--- src/rtl/output_stream_arbiter.sv ---
// Round-robin arbiter that shares one wide result stream among NB_REQ sources, holding each grant for a burst.
// Define OUTPUT_ARB_BURST_LOCK_EN to take the burst length from burst_len_i; otherwise every burst is one word.
module output_stream_arbiter #(
  parameter int NB_REQ = 4,
  parameter int BW     = 128,
  parameter int CNT_W  = 16
) (
  input  logic                      clk_i,
  input  logic                      rst_ni,
  input  logic                      clear_i,
  input  logic                      enable_i,
  input  logic [CNT_W-1:0]          burst_len_i,
  input  logic [NB_REQ-1:0]         req_valid_i,
  input  logic [NB_REQ*BW-1:0]      req_data_i,
  input  logic [NB_REQ*BW/8-1:0]    req_strb_i,
  output logic [NB_REQ-1:0]         req_ready_o,
  output logic                      out_valid_o,
  output logic [BW-1:0]             out_data_o,
  output logic [BW/8-1:0]           out_strb_o,
  input  logic                      out_ready_i,
  output logic [$clog2(NB_REQ)-1:0] out_src_o,
  output logic                      busy_o,
  output logic [CNT_W-1:0]          words_sent_o
);
  localparam int SW    = BW / 8;
  localparam int IDX_W = $clog2(NB_REQ);

  typedef enum logic {S_IDLE, S_LOCKED} state_t;

  state_t           r_state, w_state_n;
  logic [IDX_W-1:0] r_rr_ptr, w_rr_ptr_n, r_gnt, w_gnt_n;
  logic [CNT_W-1:0] r_len, w_len_n, r_beat_cnt, w_beat_cnt_n, r_words_sent;
  logic [CNT_W-1:0] w_grant_len;
  logic [IDX_W-1:0] w_next_ptr, w_pick_idle, w_pick_next;
  logic             w_any_valid, w_hs, w_last_beat;
  logic [BW-1:0]    w_data [NB_REQ];
  logic [SW-1:0]    w_strb [NB_REQ];

  // First valid requester scanning upward from base, wrapping modulo NB_REQ.
  function automatic logic [IDX_W-1:0] f_pick(input logic [NB_REQ-1:0] valid,
                                               input logic [IDX_W-1:0]  base);
    logic [IDX_W-1:0] res;
    logic             found;
    int               idx;
    res   = base;
    found = 1'b0;
    for (int i = 0; i < NB_REQ; i++) begin
      idx = int'(base) + i;
      if (idx >= NB_REQ) idx = idx - NB_REQ;
      if (!found && valid[idx]) begin
        found = 1'b1;
        res   = IDX_W'(idx);
      end
    end
    return res;
  endfunction

  for (genvar r = 0; r < NB_REQ; r++) begin : g_unpack
    assign w_data[r] = req_data_i[r*BW +: BW];
    assign w_strb[r] = req_strb_i[r*SW +: SW];
  end

`ifdef OUTPUT_ARB_BURST_LOCK_EN
  assign w_grant_len = (burst_len_i == '0) ? CNT_W'(1) : burst_len_i;
`else
  logic w_unused_burst_len;
  assign w_unused_burst_len = ^burst_len_i;
  assign w_grant_len        = CNT_W'(1);
`endif

  assign w_any_valid = |req_valid_i;
  assign w_next_ptr  = (r_gnt == IDX_W'(NB_REQ - 1)) ? '0 : r_gnt + IDX_W'(1);
  assign w_pick_idle = f_pick(req_valid_i, r_rr_ptr);
  assign w_pick_next = f_pick(req_valid_i, w_next_ptr);
  // Clear suppresses the handshake so nothing is consumed in the clear cycle.
  assign w_hs        = (r_state == S_LOCKED) && req_valid_i[r_gnt] && out_ready_i && !clear_i;
  assign w_last_beat = (r_beat_cnt == r_len - CNT_W'(1));
  assign words_sent_o = r_words_sent;

  always_comb begin
    w_state_n    = r_state;
    w_rr_ptr_n   = r_rr_ptr;
    w_gnt_n      = r_gnt;
    w_len_n      = r_len;
    w_beat_cnt_n = r_beat_cnt;
    req_ready_o  = '0;
    out_valid_o  = 1'b0;
    out_data_o   = '0;
    out_strb_o   = '0;
    out_src_o    = '0;
    busy_o       = 1'b0;
    case (r_state)
      S_IDLE: begin
        if (enable_i && w_any_valid) begin
          w_state_n    = S_LOCKED;
          w_gnt_n      = w_pick_idle;
          w_len_n      = w_grant_len;
          w_beat_cnt_n = '0;
        end
      end
      S_LOCKED: begin
        busy_o      = 1'b1;
        out_src_o   = r_gnt;
        out_valid_o = req_valid_i[r_gnt] && !clear_i;
        if (out_valid_o) begin
          out_data_o = w_data[r_gnt];
          out_strb_o = w_strb[r_gnt];
        end
        req_ready_o[r_gnt] = out_ready_i && !clear_i;
        if (w_hs) begin
          if (w_last_beat) begin
            w_rr_ptr_n = w_next_ptr;
            // Re-grant on the same edge so back-to-back bursts have no bubble.
            if (enable_i && w_any_valid) begin
              w_gnt_n      = w_pick_next;
              w_len_n      = w_grant_len;
              w_beat_cnt_n = '0;
            end else begin
              w_state_n = S_IDLE;
            end
          end else begin
            w_beat_cnt_n = r_beat_cnt + CNT_W'(1);
          end
        end
      end
      default: w_state_n = S_IDLE;
    endcase
  end

  always_ff @(posedge clk_i or negedge rst_ni) begin
    if (!rst_ni) begin
      r_state      <= S_IDLE;
      r_rr_ptr     <= '0;
      r_gnt        <= '0;
      r_len        <= '0;
      r_beat_cnt   <= '0;
      r_words_sent <= '0;
    end else if (clear_i) begin
      r_state      <= S_IDLE;
      r_rr_ptr     <= '0;
      r_gnt        <= '0;
      r_len        <= '0;
      r_beat_cnt   <= '0;
      r_words_sent <= '0;
    end else begin
      r_state    <= w_state_n;
      r_rr_ptr   <= w_rr_ptr_n;
      r_gnt      <= w_gnt_n;
      r_len      <= w_len_n;
      r_beat_cnt <= w_beat_cnt_n;
      if (w_hs && (r_words_sent != '1)) r_words_sent <= r_words_sent + CNT_W'(1);
    end
  end
endmodule
--- config.mk ---
export PLATFORM = ihp-sg13g2
export DESIGN_NAME = output_stream_arbiter
export DESIGN_NICKNAME = d
export VERILOG_FILES = /design/src/rtl/output_stream_arbiter.sv
export SDC_FILE = /design/constraint.sdc
export NUM_CORES = 1
export LEC_CHECK = 0
export BUFFER_PORTS_ARGS = -buffer_cell sg13g2_buf_2
export CAP_MARGIN = 25
export CELL_PAD_IN_SITES_DETAIL_PLACEMENT = 1
export CELL_PAD_IN_SITES_GLOBAL_PLACEMENT = 1
export CORE_AREA = 18 18 244 247
export DETAILED_ROUTE_END_ITERATION = 10
export DIE_AREA = 0 0 262 265
export PLACE_DENSITY = 0.77
export REMOVE_ABC_BUFFERS = 1
export SLEW_MARGIN = 5
export SYNTH_ARGS = -nofsm -noshare
export SYNTH_HDL_FRONTEND = slang
export SYNTH_SLANG_ARGS = --single-unit
--- constraint.sdc ---
create_clock -name clk_i -period 1.3 [get_ports clk_i]
set_input_delay 0.065 -clock clk_i [delete_from_list [all_inputs] [get_ports clk_i]]
set_output_delay 0.065 -clock clk_i [all_outputs]
set_load 0.1 [all_outputs]
==> flow_metrics.py, run 1 <==
metrics = {
    "run_status": {
        "status": "finished, violations left",
        "violations": "negative setup slack",
    },
    "worst_setup_path": {
        "cp.arrival_ps": 1340,
        "r2r_setup_slack_ps": -60,
        "start_kind": "register",
        "critPathMaxFanout": 7,
        "crit_required_ps": 1240,
        "end_kind": "primary output",
        "critPathKind": "reg2out",
    },
    "die": {
        "taps": 0,
        "io_pins": 769,
        "die-area_sq_mm": 0.06943,
        "fp.dieW_um": 262,
        "fp.dieH_um": 265,
        "initial_utilization": 0.2236,
        "fp.coreArea_sq_mm": 0.05117,
        "rows": 60,
    },
    "synth": {
        "ys_types": 34,
        "synthCells": 617,
        "syn_area_sq_mm": 0.01144,
        "ys_ff_latch": 38,
        "ys_warn_count": 1,
        "ys_seq_area_frac": 0.1627,
        "avgSynthCellArea_sq_um": 18.54,
    },
    "placement": {
        "dp_cells": 1464,
        "port_buffers": 752,
        "dpl.hpwl_mm": 73.22,
        "place_congestion": 0.6831,
    },
    "final_layout": {
        "syn2layout_area_growth_pct": 139.0,
        "fin_cells": 1514,
        "diodes": 0,
        "drive_above_1_share": 0.6975,
        "finalNetCount": 2115,
        "finish.utilization": 0.5344,
    },
    "clock_tree": {
        "clock_sinks": 38,
        "ctsRootBufferMaster": "buf_8",
        "cts_buffer_depth": 2,
        "cts_buffers": 9,
        "clk_latency_ps": 170,
        "path_clk_slew_ps": 30,
        "cts_max_level": 3,
        "cts_tree": "done",
    },
    "sta": {
        "timing_max_transition_violations_final": 0,
        "fmax_ghz": 0.7132,
        "worst_pin_slew_ps": 314.8,
        "fin_crit_sh": 1.079,
        "fin_skew_ps": 3.961,
        "finalSetupViolCount": 40,
        "fin_tns_setup_ps": -828.1,
        "drv_fanout": 0,
        "rsz0062_at_grt": "true",
        "fin_crit_ps": 1402,
        "hold_viol": 0,
        "relSlewSlack": 0.8745,
        "hold_ws_ps": 151.5,
        "setup_ws_ps": -102.1,
    },
    "pwr": {
        "power_mw": 6.820,
        "peakVddDrop_mv": 7.684,
        "p_per_area_mw_per_mm2": 249.4,
        "p_leak_nw": 1745,
    },
    "global_routing": {
        "grt_pass1_vias": 9852,
        "gr-total-overflow": 0,
        "grt_usage": 0.1540,
        "grt_pass1_wl_mm": 110.5,
        "antenna_found_initial": 0,
        "grt_max_degree": 9,
    },
    "routing": {
        "num_vias": 10283,
        "viasPerCell": 6.792,
        "drc": 0,
        "drtIter0Drc": 965,
        "ant_nets": 0,
        "wl_mm": 88.44,
        "wl_per_cell_um": 58.42,
        "drt-pass1-iter-count": 5,
    },
    "run": {
        "drv_cap": 0,
    },
    "hold_path": {
        "worstHoldPathType": "in2async",
    },
}
metal layers:
layer   wire length (um)  up-vias  global-route usage  part of all wire
Metal1                 -     4365                   -                 -
Metal3             34850      688              0.2208              0.39
Metal2             44390     5198              0.3910              0.50
Metal4              8558       32             0.02358             0.097
Metal5               644        -            0.002377            0.0073
synth_stat cells, drive strengths merged:
cell    count  area share
a21o        4      0.0044
a21oi      23       0.019
a221oi      5      0.0063
a22oi      10      0.0095
and2       11      0.0087
and3        4      0.0044
and4        5      0.0063
buf        69       0.053
dfrbpq     38        0.16
inv        19      0.0090
mux2        5      0.0079
mux4      145        0.48
nand2      18       0.011
nand2b      5      0.0040
nand3      15       0.012
nand3b      1      0.0011
nand4      10      0.0095
nor2       27       0.017
nor2b     152        0.12
nor3       12       0.011
nor4        6      0.0067
o21ai      20       0.016
or3         1      0.0011
or4         1      0.0013
xnor2       3      0.0038
xor2        8       0.010
state kept, by name, indices dropped and copies added (netlist names):
signal	count
r_rr_ptr	2
r_len	1
r_gnt	2
r_beat_cnt	16
words_sent_o	16
r_state	1
cell type report:
type	count	area, sq um
clock buffer	9	212.3
clock inverter	2	10.89
fill	3183	23820
inverter	19	105.2
multi-input combinational	491	9468
sequential	38	1869
timing repair buffer	955	15680
where the power goes:
part	switching [mW]	total, mW	internal, mW
sequential	0.0279	1.68	1.65
clock	0.315	0.828	0.512
combinational	1.82	4.31	2.49
critical path, stage by stage (launching register included):
cell      delay (ps)
dfrbpq_2         230
buf_16           100
buf_8             90
buf_2            190
mux4_1           320
nor2b_2          130
buf_16           100
cell usage in the layout (no fill, tap or decap), types with 4 or more instances in the layout:
cell type	Yosys	final
xor2_1	8	8
mux2_1	5	5
inv_1	19	20
nor2b_1	151	12
dfrbpq_2	0	4
buf_8	2	45
nor3_2	2	6
a22oi_1	10	10
a21o_1	4	4
nand2b_1	5	5
buf_16	0	180
dfrbpq_1	38	34
and2_1	11	11
a21oi_2	1	6
buf_2	19	646
a221oi_1	5	5
nand4_1	10	10
nor2_1	27	26
nand2_2	0	4
buf_4	6	18
nor2b_2	1	140
nand2_1	18	14
and4_1	5	4
nor3_1	10	6
o21ai_1	20	20
mux4_1	145	145
nand3_1	15	15
a21oi_1	22	17
buf_1	42	75
final timing paths:
kind,from,to,cells after the start
worst max-delay path,r_gnt[1],out_data_o[45],6
worst min-delay path,rst_ni,words_sent_o[13],1
worst max register to register,r_beat_cnt[0],r_beat_cnt[4],8
worst min register to register,words_sent_o[15],words_sent_o[15],2
max in group asynchronous,rst_ni,r_beat_cnt[10],3
min in group clk_i,clear_i,r_state,4
timing repair:
action,CTS,global route
hold buffers,0,0
endpoints found under the setup margin,162,167
pin swaps,8,22
gates cloned,0,0
setup buffers,13,27
gates resized for setup,248,60
kinds of logic after synthesis:
kind of cell	synth area share
xor gates and xnor gates	0.01396
buffers and inverters	0.06248
AOI/OAI and AO/OA	0.05484
DFF	0.1627
muxes	0.4908
and+or+nand+nor	0.2152
through the flow:
stage / instance area [sq um] / setup WS, ps
2_1_floorplan: 10830 / -6732
3_3_place_gp: 24870 / -25.82
3_5_place_dp: 24870 / -108.2
4_1_cts: 26630 / -62.95
5_1_grt: 27340 / -184.3
6_report: 27340 / -102.1
Power figures use the tool's default switching activity.
==> run 2, diff against run 1 <==
- RECOVER_POWER: not set -> 100
==> flow_metrics.py, run 2 (synthesis gave the netlist of run 1 again) <==
metrics = {
    "pwr": {
        "power_mw": 6.812,
        "p_per_area_mw_per_mm2": 250.1,
        "peakVddDrop_mv": 7.674,
        "p_leak_nw": 1747,
    },
    "sta": {
        "drv_fanout": 0,
        "rsz0062_at_grt": "true",
        "fin_crit_ps": 1393,
        "fmax_ghz": 0.7178,
        "fin_skew_ps": 3.944,
        "fin_tns_setup_ps": -744.8,
        "relSlewSlack": 0.8240,
        "fin_crit_sh": 1.072,
        "timing_max_transition_violations_final": 0,
        "hold_viol": 0,
        "setup_ws_ps": -93.17,
        "worst_pin_slew_ps": 441.3,
        "finalSetupViolCount": 40,
    },
    "placement": {
        "port_buffers": 752,
        "place_congestion": 0.6831,
        "place_ws_ps": -108.2,
        "placed_cell_area_sq_mm": 0.02487,
        "dpl.hpwl_mm": 73.22,
    },
    "clock_tree": {
        "clock_sinks": 38,
        "cts_buffers": 9,
        "ctsHoldBuffers": 0,
        "clk_latency_ps": 170,
        "ctsRootBufferMaster": "buf_8",
        "cts_tree": "done",
        "cts_buffer_depth": 2,
        "cts_max_level": 3,
        "path_clk_slew_ps": 30,
    },
    "hold_path": {
        "min_to": "r_state",
        "whs_path_depth": 4,
        "worstHoldStart": "clear_i",
        "worstHoldPathType": "in2reg",
    },
    "routing": {
        "drc": 0,
        "drt-metal2-wl_mm": 43.86,
        "drt-pass1-iter-count": 5,
        "ant_nets": 0,
        "drtIter0Drc": 990,
        "num_vias": 10263,
        "viasPerCell": 6.779,
        "route.metal3.wl_mm": 35.13,
        "metal4WireLength_mm": 8.988,
        "wl_per_cell_um": 58.40,
        "wl_mm": 88.42,
    },
    "die": {
        "io_pins": 769,
        "rows": 60,
        "die-area_sq_mm": 0.06943,
        "taps": 0,
        "fp.dieW_um": 262,
        "fp.coreArea_sq_mm": 0.05117,
        "fp.dieH_um": 265,
        "initial_utilization": 0.2236,
    },
    "final_layout": {
        "stdcell_area_sq_mm": 0.02724,
        "diodes": 0,
        "fill_cells": 3197,
        "drive_above_1_share": 0.6836,
        "multi_input_area_sq_mm": 0.009468,
        "layout_common_cells": "buf_2, buf_16, mux4_1",
        "syn2layout_area_growth_pct": 138.0,
        "finalNetCount": 2115,
        "finish.utilization": 0.5323,
        "ff_latch_area_sq_mm": 0.001869,
        "final_common_cell": "buf_2",
    },
    "worst_setup_path": {
        "start_kind": "register",
        "critPathMaxFanout": 7,
        "cp_common_cell": "buf_16",
        "cp.arrival_ps": 1330,
        "reg2reg_to": "r_beat_cnt[0]",
        "critical_path.max_stage_delay_ps": 320,
        "rr_startpoint": "r_beat_cnt[0]",
        "crit_required_ps": 1240,
        "path_cells": "buf_16 -> buf_8 -> buf_2 -> mux4_1 -> nor2b_2 -> buf_16",
        "r2r_setup_slack_ps": -50,
        "end_kind": "primary output",
        "r2r_cells": 8,
        "critPathKind": "reg2out",
        "cp_slowest_cell": "mux4_1",
    },
    "run": {
        "drv_cap": 0,
    },
    "global_routing": {
        "grt_usage": 0.1540,
        "grt_max_degree": 9,
        "gr-total-overflow": 0,
        "grt_pass1_vias": 9852,
        "grt_pass1_wl_mm": 110.5,
        "antenna_found_initial": 0,
    },
    "run_status": {
        "status": "finished, violations left",
        "violations": "negative setup slack",
    },
}
run 2: cell types whose count changed in the layout (fill, tap and decap cells not counted):
| cell | previous run | this run |
|---|---|---|
| buf_8 | 45 | 44 |
| buf_2 | 646 | 625 |
| buf_1 | 75 | 96 |
| buf_16 | 180 | 178 |
| buf_4 | 18 | 21 |
run 2: report_power, final:
group / internal, mW / switching [mW] / total (mW)
registers: 1.65 / 0.0273 / 1.68
logic: 2.49 / 1.82 / 4.30
clock network: 0.512 / 0.314 / 0.828
total: 4.65 / 2.16 / 6.81
run 2: worst max-delay path: cells and delay by family (launching register included):
family                 cells  cell delay [ps]
buffers and inverters      4              480
multiplexers               1              320
flip-flops                 1              230
AND/OR/NAND/NOR            1              130
run 2: timing repair:
action | CTS | global route
setup buffers | 13 | 27
endpoints found under the setup margin | 162 | 167
pin swaps | 8 | 22
gates cloned | 0 | 0
resized for setup | 248 | 60
run 2: area by class of cell:
| cell class | instances | share of cell area |
|---|---|---|
| timing repair buffer | 955 | 0.5717 |
| clock buffer | 9 | 0.007794 |
| inverter | 19 | 0.003864 |
| clock inverter | 2 | 0.0003997 |
| sequential | 38 | 0.06862 |
| multi-input combinational | 491 | 0.3476 |
run 2: per-layer routing:
metal,global-route usage,share of wire,up-vias
Metal2,0.3910,0.50,5195
Metal3,0.2208,0.40,686
Metal5,0.002377,0.0049,-
Metal1,-,-,4366
Metal4,0.02358,0.10,16
run 2: worst max path at each step:
stage	startpoint	endpoint	slack (ps)
2_1_floorplan	r_gnt[1]	out_data_o[0]	-6730
3_3_place_gp	r_gnt[0]	out_data_o[42]	-30
3_5_place_dp	r_gnt[0]	out_data_o[32]	-110
4_1_cts	r_gnt[0]	out_data_o[81]	-60
5_1_grt	r_gnt[1]	out_data_o[45]	-180
6_report	r_gnt[1]	out_data_o[45]	-90
run 2: through the flow:
stage | hold slack, ps | instances
2_1_floorplan | 117.7 | 548
3_3_place_gp | 308.0 | 1464
3_5_place_dp | 317.2 | 1464
4_1_cts | 151.5 | 1488
5_1_grt | 223.7 | 1514
6_report | 186.6 | 1514
==> run 3, diff against run 2 <==
- CELL_PAD_IN_SITES_DETAIL_PLACEMENT: 1 -> 0
- CELL_PAD_IN_SITES_GLOBAL_PLACEMENT: 1 -> 2
- CORE_AREA: 18 18 244 247 -> not set
- CORE_UTILIZATION: not set -> 19
- DIE_AREA: 0 0 262 265 -> not set
- PLACE_DENSITY: 0.77 -> 0.83
==> flow_metrics.py, run 3 (synthesis gave the netlist of run 1 again) <==
metrics = {
    "worst_setup_path": {
        "crit_required_ps": 1240,
        "rr_startpoint": "r_gnt[0]",
        "critPathTopFamily": "buffers and inverters",
        "cp_slowest_cell": "dfrbpq_2",
        "cp_common_cell": "buf_8",
        "r2r_cells": 7,
        "cp.depth": 7,
        "critical_path.max_stage_delay_ps": 190,
        "crit_path_end": "out_data_o[104]",
        "start_kind": "register",
        "reg2reg_to": "words_sent_o[10]",
        "critPathKind": "reg2out",
        "end_kind": "primary output",
        "critPathMaxFanout": 8,
        "worst-path-buf-inv": 5,
        "crit_start": "r_gnt[0]",
        "r2r_setup_slack_ps": 10,
        "path_cells": "buf_2 -> buf_8 -> buf_4 -> buf_8 -> mux4_1 -> nor2b_2 -> buf_16",
        "cp.arrival_ps": 1240,
    },
    "die": {
        "fp.dieW_um": 280.4,
        "fp.dieH_um": 280.4,
        "io_pins": 769,
        "fp.coreArea_sq_mm": 0.05922,
        "initial_utilization": 0.1932,
        "rows": 64,
        "die-area_sq_mm": 0.07862,
        "taps": 0,
    },
    "sta": {
        "relSlewSlack": 0.8267,
        "setup_ws_ps": -5.304,
        "drv_fanout": 0,
        "timing_max_transition_violations_final": 0,
        "finalSetupViolCount": 1,
        "hold_viol": 0,
        "rsz0062_at_grt": "true",
        "fin_crit_ps": 1305,
        "fin_skew_ps": 2.444,
        "worst_pin_slew_ps": 434.6,
        "hold_ws_ps": 197.0,
        "fin_crit_sh": 1.004,
        "fmax_ghz": 0.7661,
    },
    "clock_tree": {
        "cts_buffers": 9,
        "cts_max_level": 3,
        "cts_tree": "done",
        "cts_buffer_depth": 2,
        "clk_latency_ps": 170,
        "ctsRootBufferMaster": "buf_8",
        "clock_sinks": 38,
        "path_clk_slew_ps": 30,
    },
    "pwr": {
        "p_per_area_mw_per_mm2": 243.4,
        "peakVddDrop_mv": 5.432,
        "p_leak_nw": 2385,
    },
    "routing": {
        "drc": 0,
        "viasPerCell": 6.183,
        "ant_nets": 0,
        "drt-pass1-iter-count": 5,
        "wl_mm": 76.57,
        "route.metal3.wl_mm": 34.32,
        "drtIter0Drc": 749,
        "metal4WireLength_mm": 3.092,
        "num_vias": 9349,
        "topRoutingLayerUsed": "Metal5",
        "drt-metal2-wl_mm": 38.85,
        "wl_per_cell_um": 50.64,
    },
    "final_layout": {
        "diodes": 0,
        "final_common_cell": "buf_2",
        "fill_cells": 3319,
        "finish.utilization": 0.4689,
        "finalNetCount": 2113,
        "multi_input_area_sq_mm": 0.009475,
        "layout_common_cells": "buf_2, buf_16, mux4_1",
        "drive_above_1_share": 0.6845,
        "syn2layout_area_growth_pct": 142.7,
        "ff_latch_area_sq_mm": 0.001869,
    },
    "run": {
        "drv_cap": 0,
    },
    "placement": {
        "place_congestion": 0.6954,
        "port_buffers": 752,
        "dpl.hpwl_mm": 69.08,
    },
    "global_routing": {
        "grt_pass1_wl_mm": 96.66,
        "grt_max_degree": 9,
        "grt_usage": 0.1173,
        "antenna_found_initial": 0,
        "gr-total-overflow": 0,
        "grt_pass1_vias": 9482,
    },
    "hold_path": {
        "worstHoldPathType": "in2async",
    },
    "run_status": {
        "violations": "negative setup slack",
        "status": "finished, violations left",
    },
}
run 3: changes by cell type in the layout (fill, tap and decap cells not counted), moves of 3 or more:
cell | before | now
nor2b_2 | 140 | 143
nor2b_1 | 12 | 9
buf_4 | 21 | 12
buf_2 | 625 | 609
buf_16 | 178 | 190
buf_8 | 44 | 55
run 3: how the worst min path moves through the flow:
stage | startpoint | endpoint | slack (ps) | cells after the start
after global routing | rst_ni | words_sent_o[7] | 200 | 1
final | rst_ni | words_sent_o[10] | 200 | 1
after CTS | rst_ni | words_sent_o[10] | 130 | 1
after floorplan | clear_i | r_len[0] | 120 | 1
after detailed placement | rst_ni | words_sent_o[10] | 310 | 1
after global placement | rst_ni | words_sent_o[10] | 310 | 1
run 3: layer usage:
metal / global-route usage / up-vias
Metal4: 0.005812 / 12
Metal5: 0.001506 / -
Metal1: - / 4368
Metal2: 0.2834 / 4656
Metal3: 0.1879 / 313
run 3: stage by stage:
| stage | worst slack (ps) | setup TNS (ps) | total power [mW] | area (sq um) | std cells |
|---|---|---|---|---|---|
| after detailed placement | -49.89 | -129.6 | 5.402 | 25110 | 1463 |
| after global placement | -21.73 | -35.92 | 5.367 | 25110 | 1463 |
| after CTS | -46.88 | -1089 | 6.538 | 26510 | 1478 |
| after global routing | -89.53 | -10150 | 6.964 | 27770 | 1512 |
| after floorplan | -6732 | -1164150 | 4.130 | 10830 | 548 |
| final | -5.304 | -5.304 | 6.758 | 27770 | 1512 |
run 3: layout make-up:
type | count | share of cell area
Timing Repair Buffer | 953 | 0.5797
Inverter | 19 | 0.003724
Clock buffer | 9 | 0.007645
Multi-Input combinational cell | 491 | 0.3412
Clock inverter | 2 | 0.0003920
Sequential cell | 38 | 0.06730
run 3: what timing repair did:
action                     4_1_cts  5_1_grt
setup endpoints to repair      151      175
setup buffers                    4       39
resized for setup              213      105
pin swaps                        6       18
hold buffers                     0        0
gates cloned                     0        0
run 3: report_power, final:
part           internal (mW)  switching (mW)
sequential              1.65          0.0280
combinational           2.55            1.70
clock                  0.512           0.311
run 3: worst reg2reg max path, stage delays in order (launching register included):
cell,delay [ps]
dfrbpq_2,180
mux4_1,230
nand3_1,120
buf_8,120
nor3_2,180
nand4_1,150
xor2_1,130
nor2_1,50
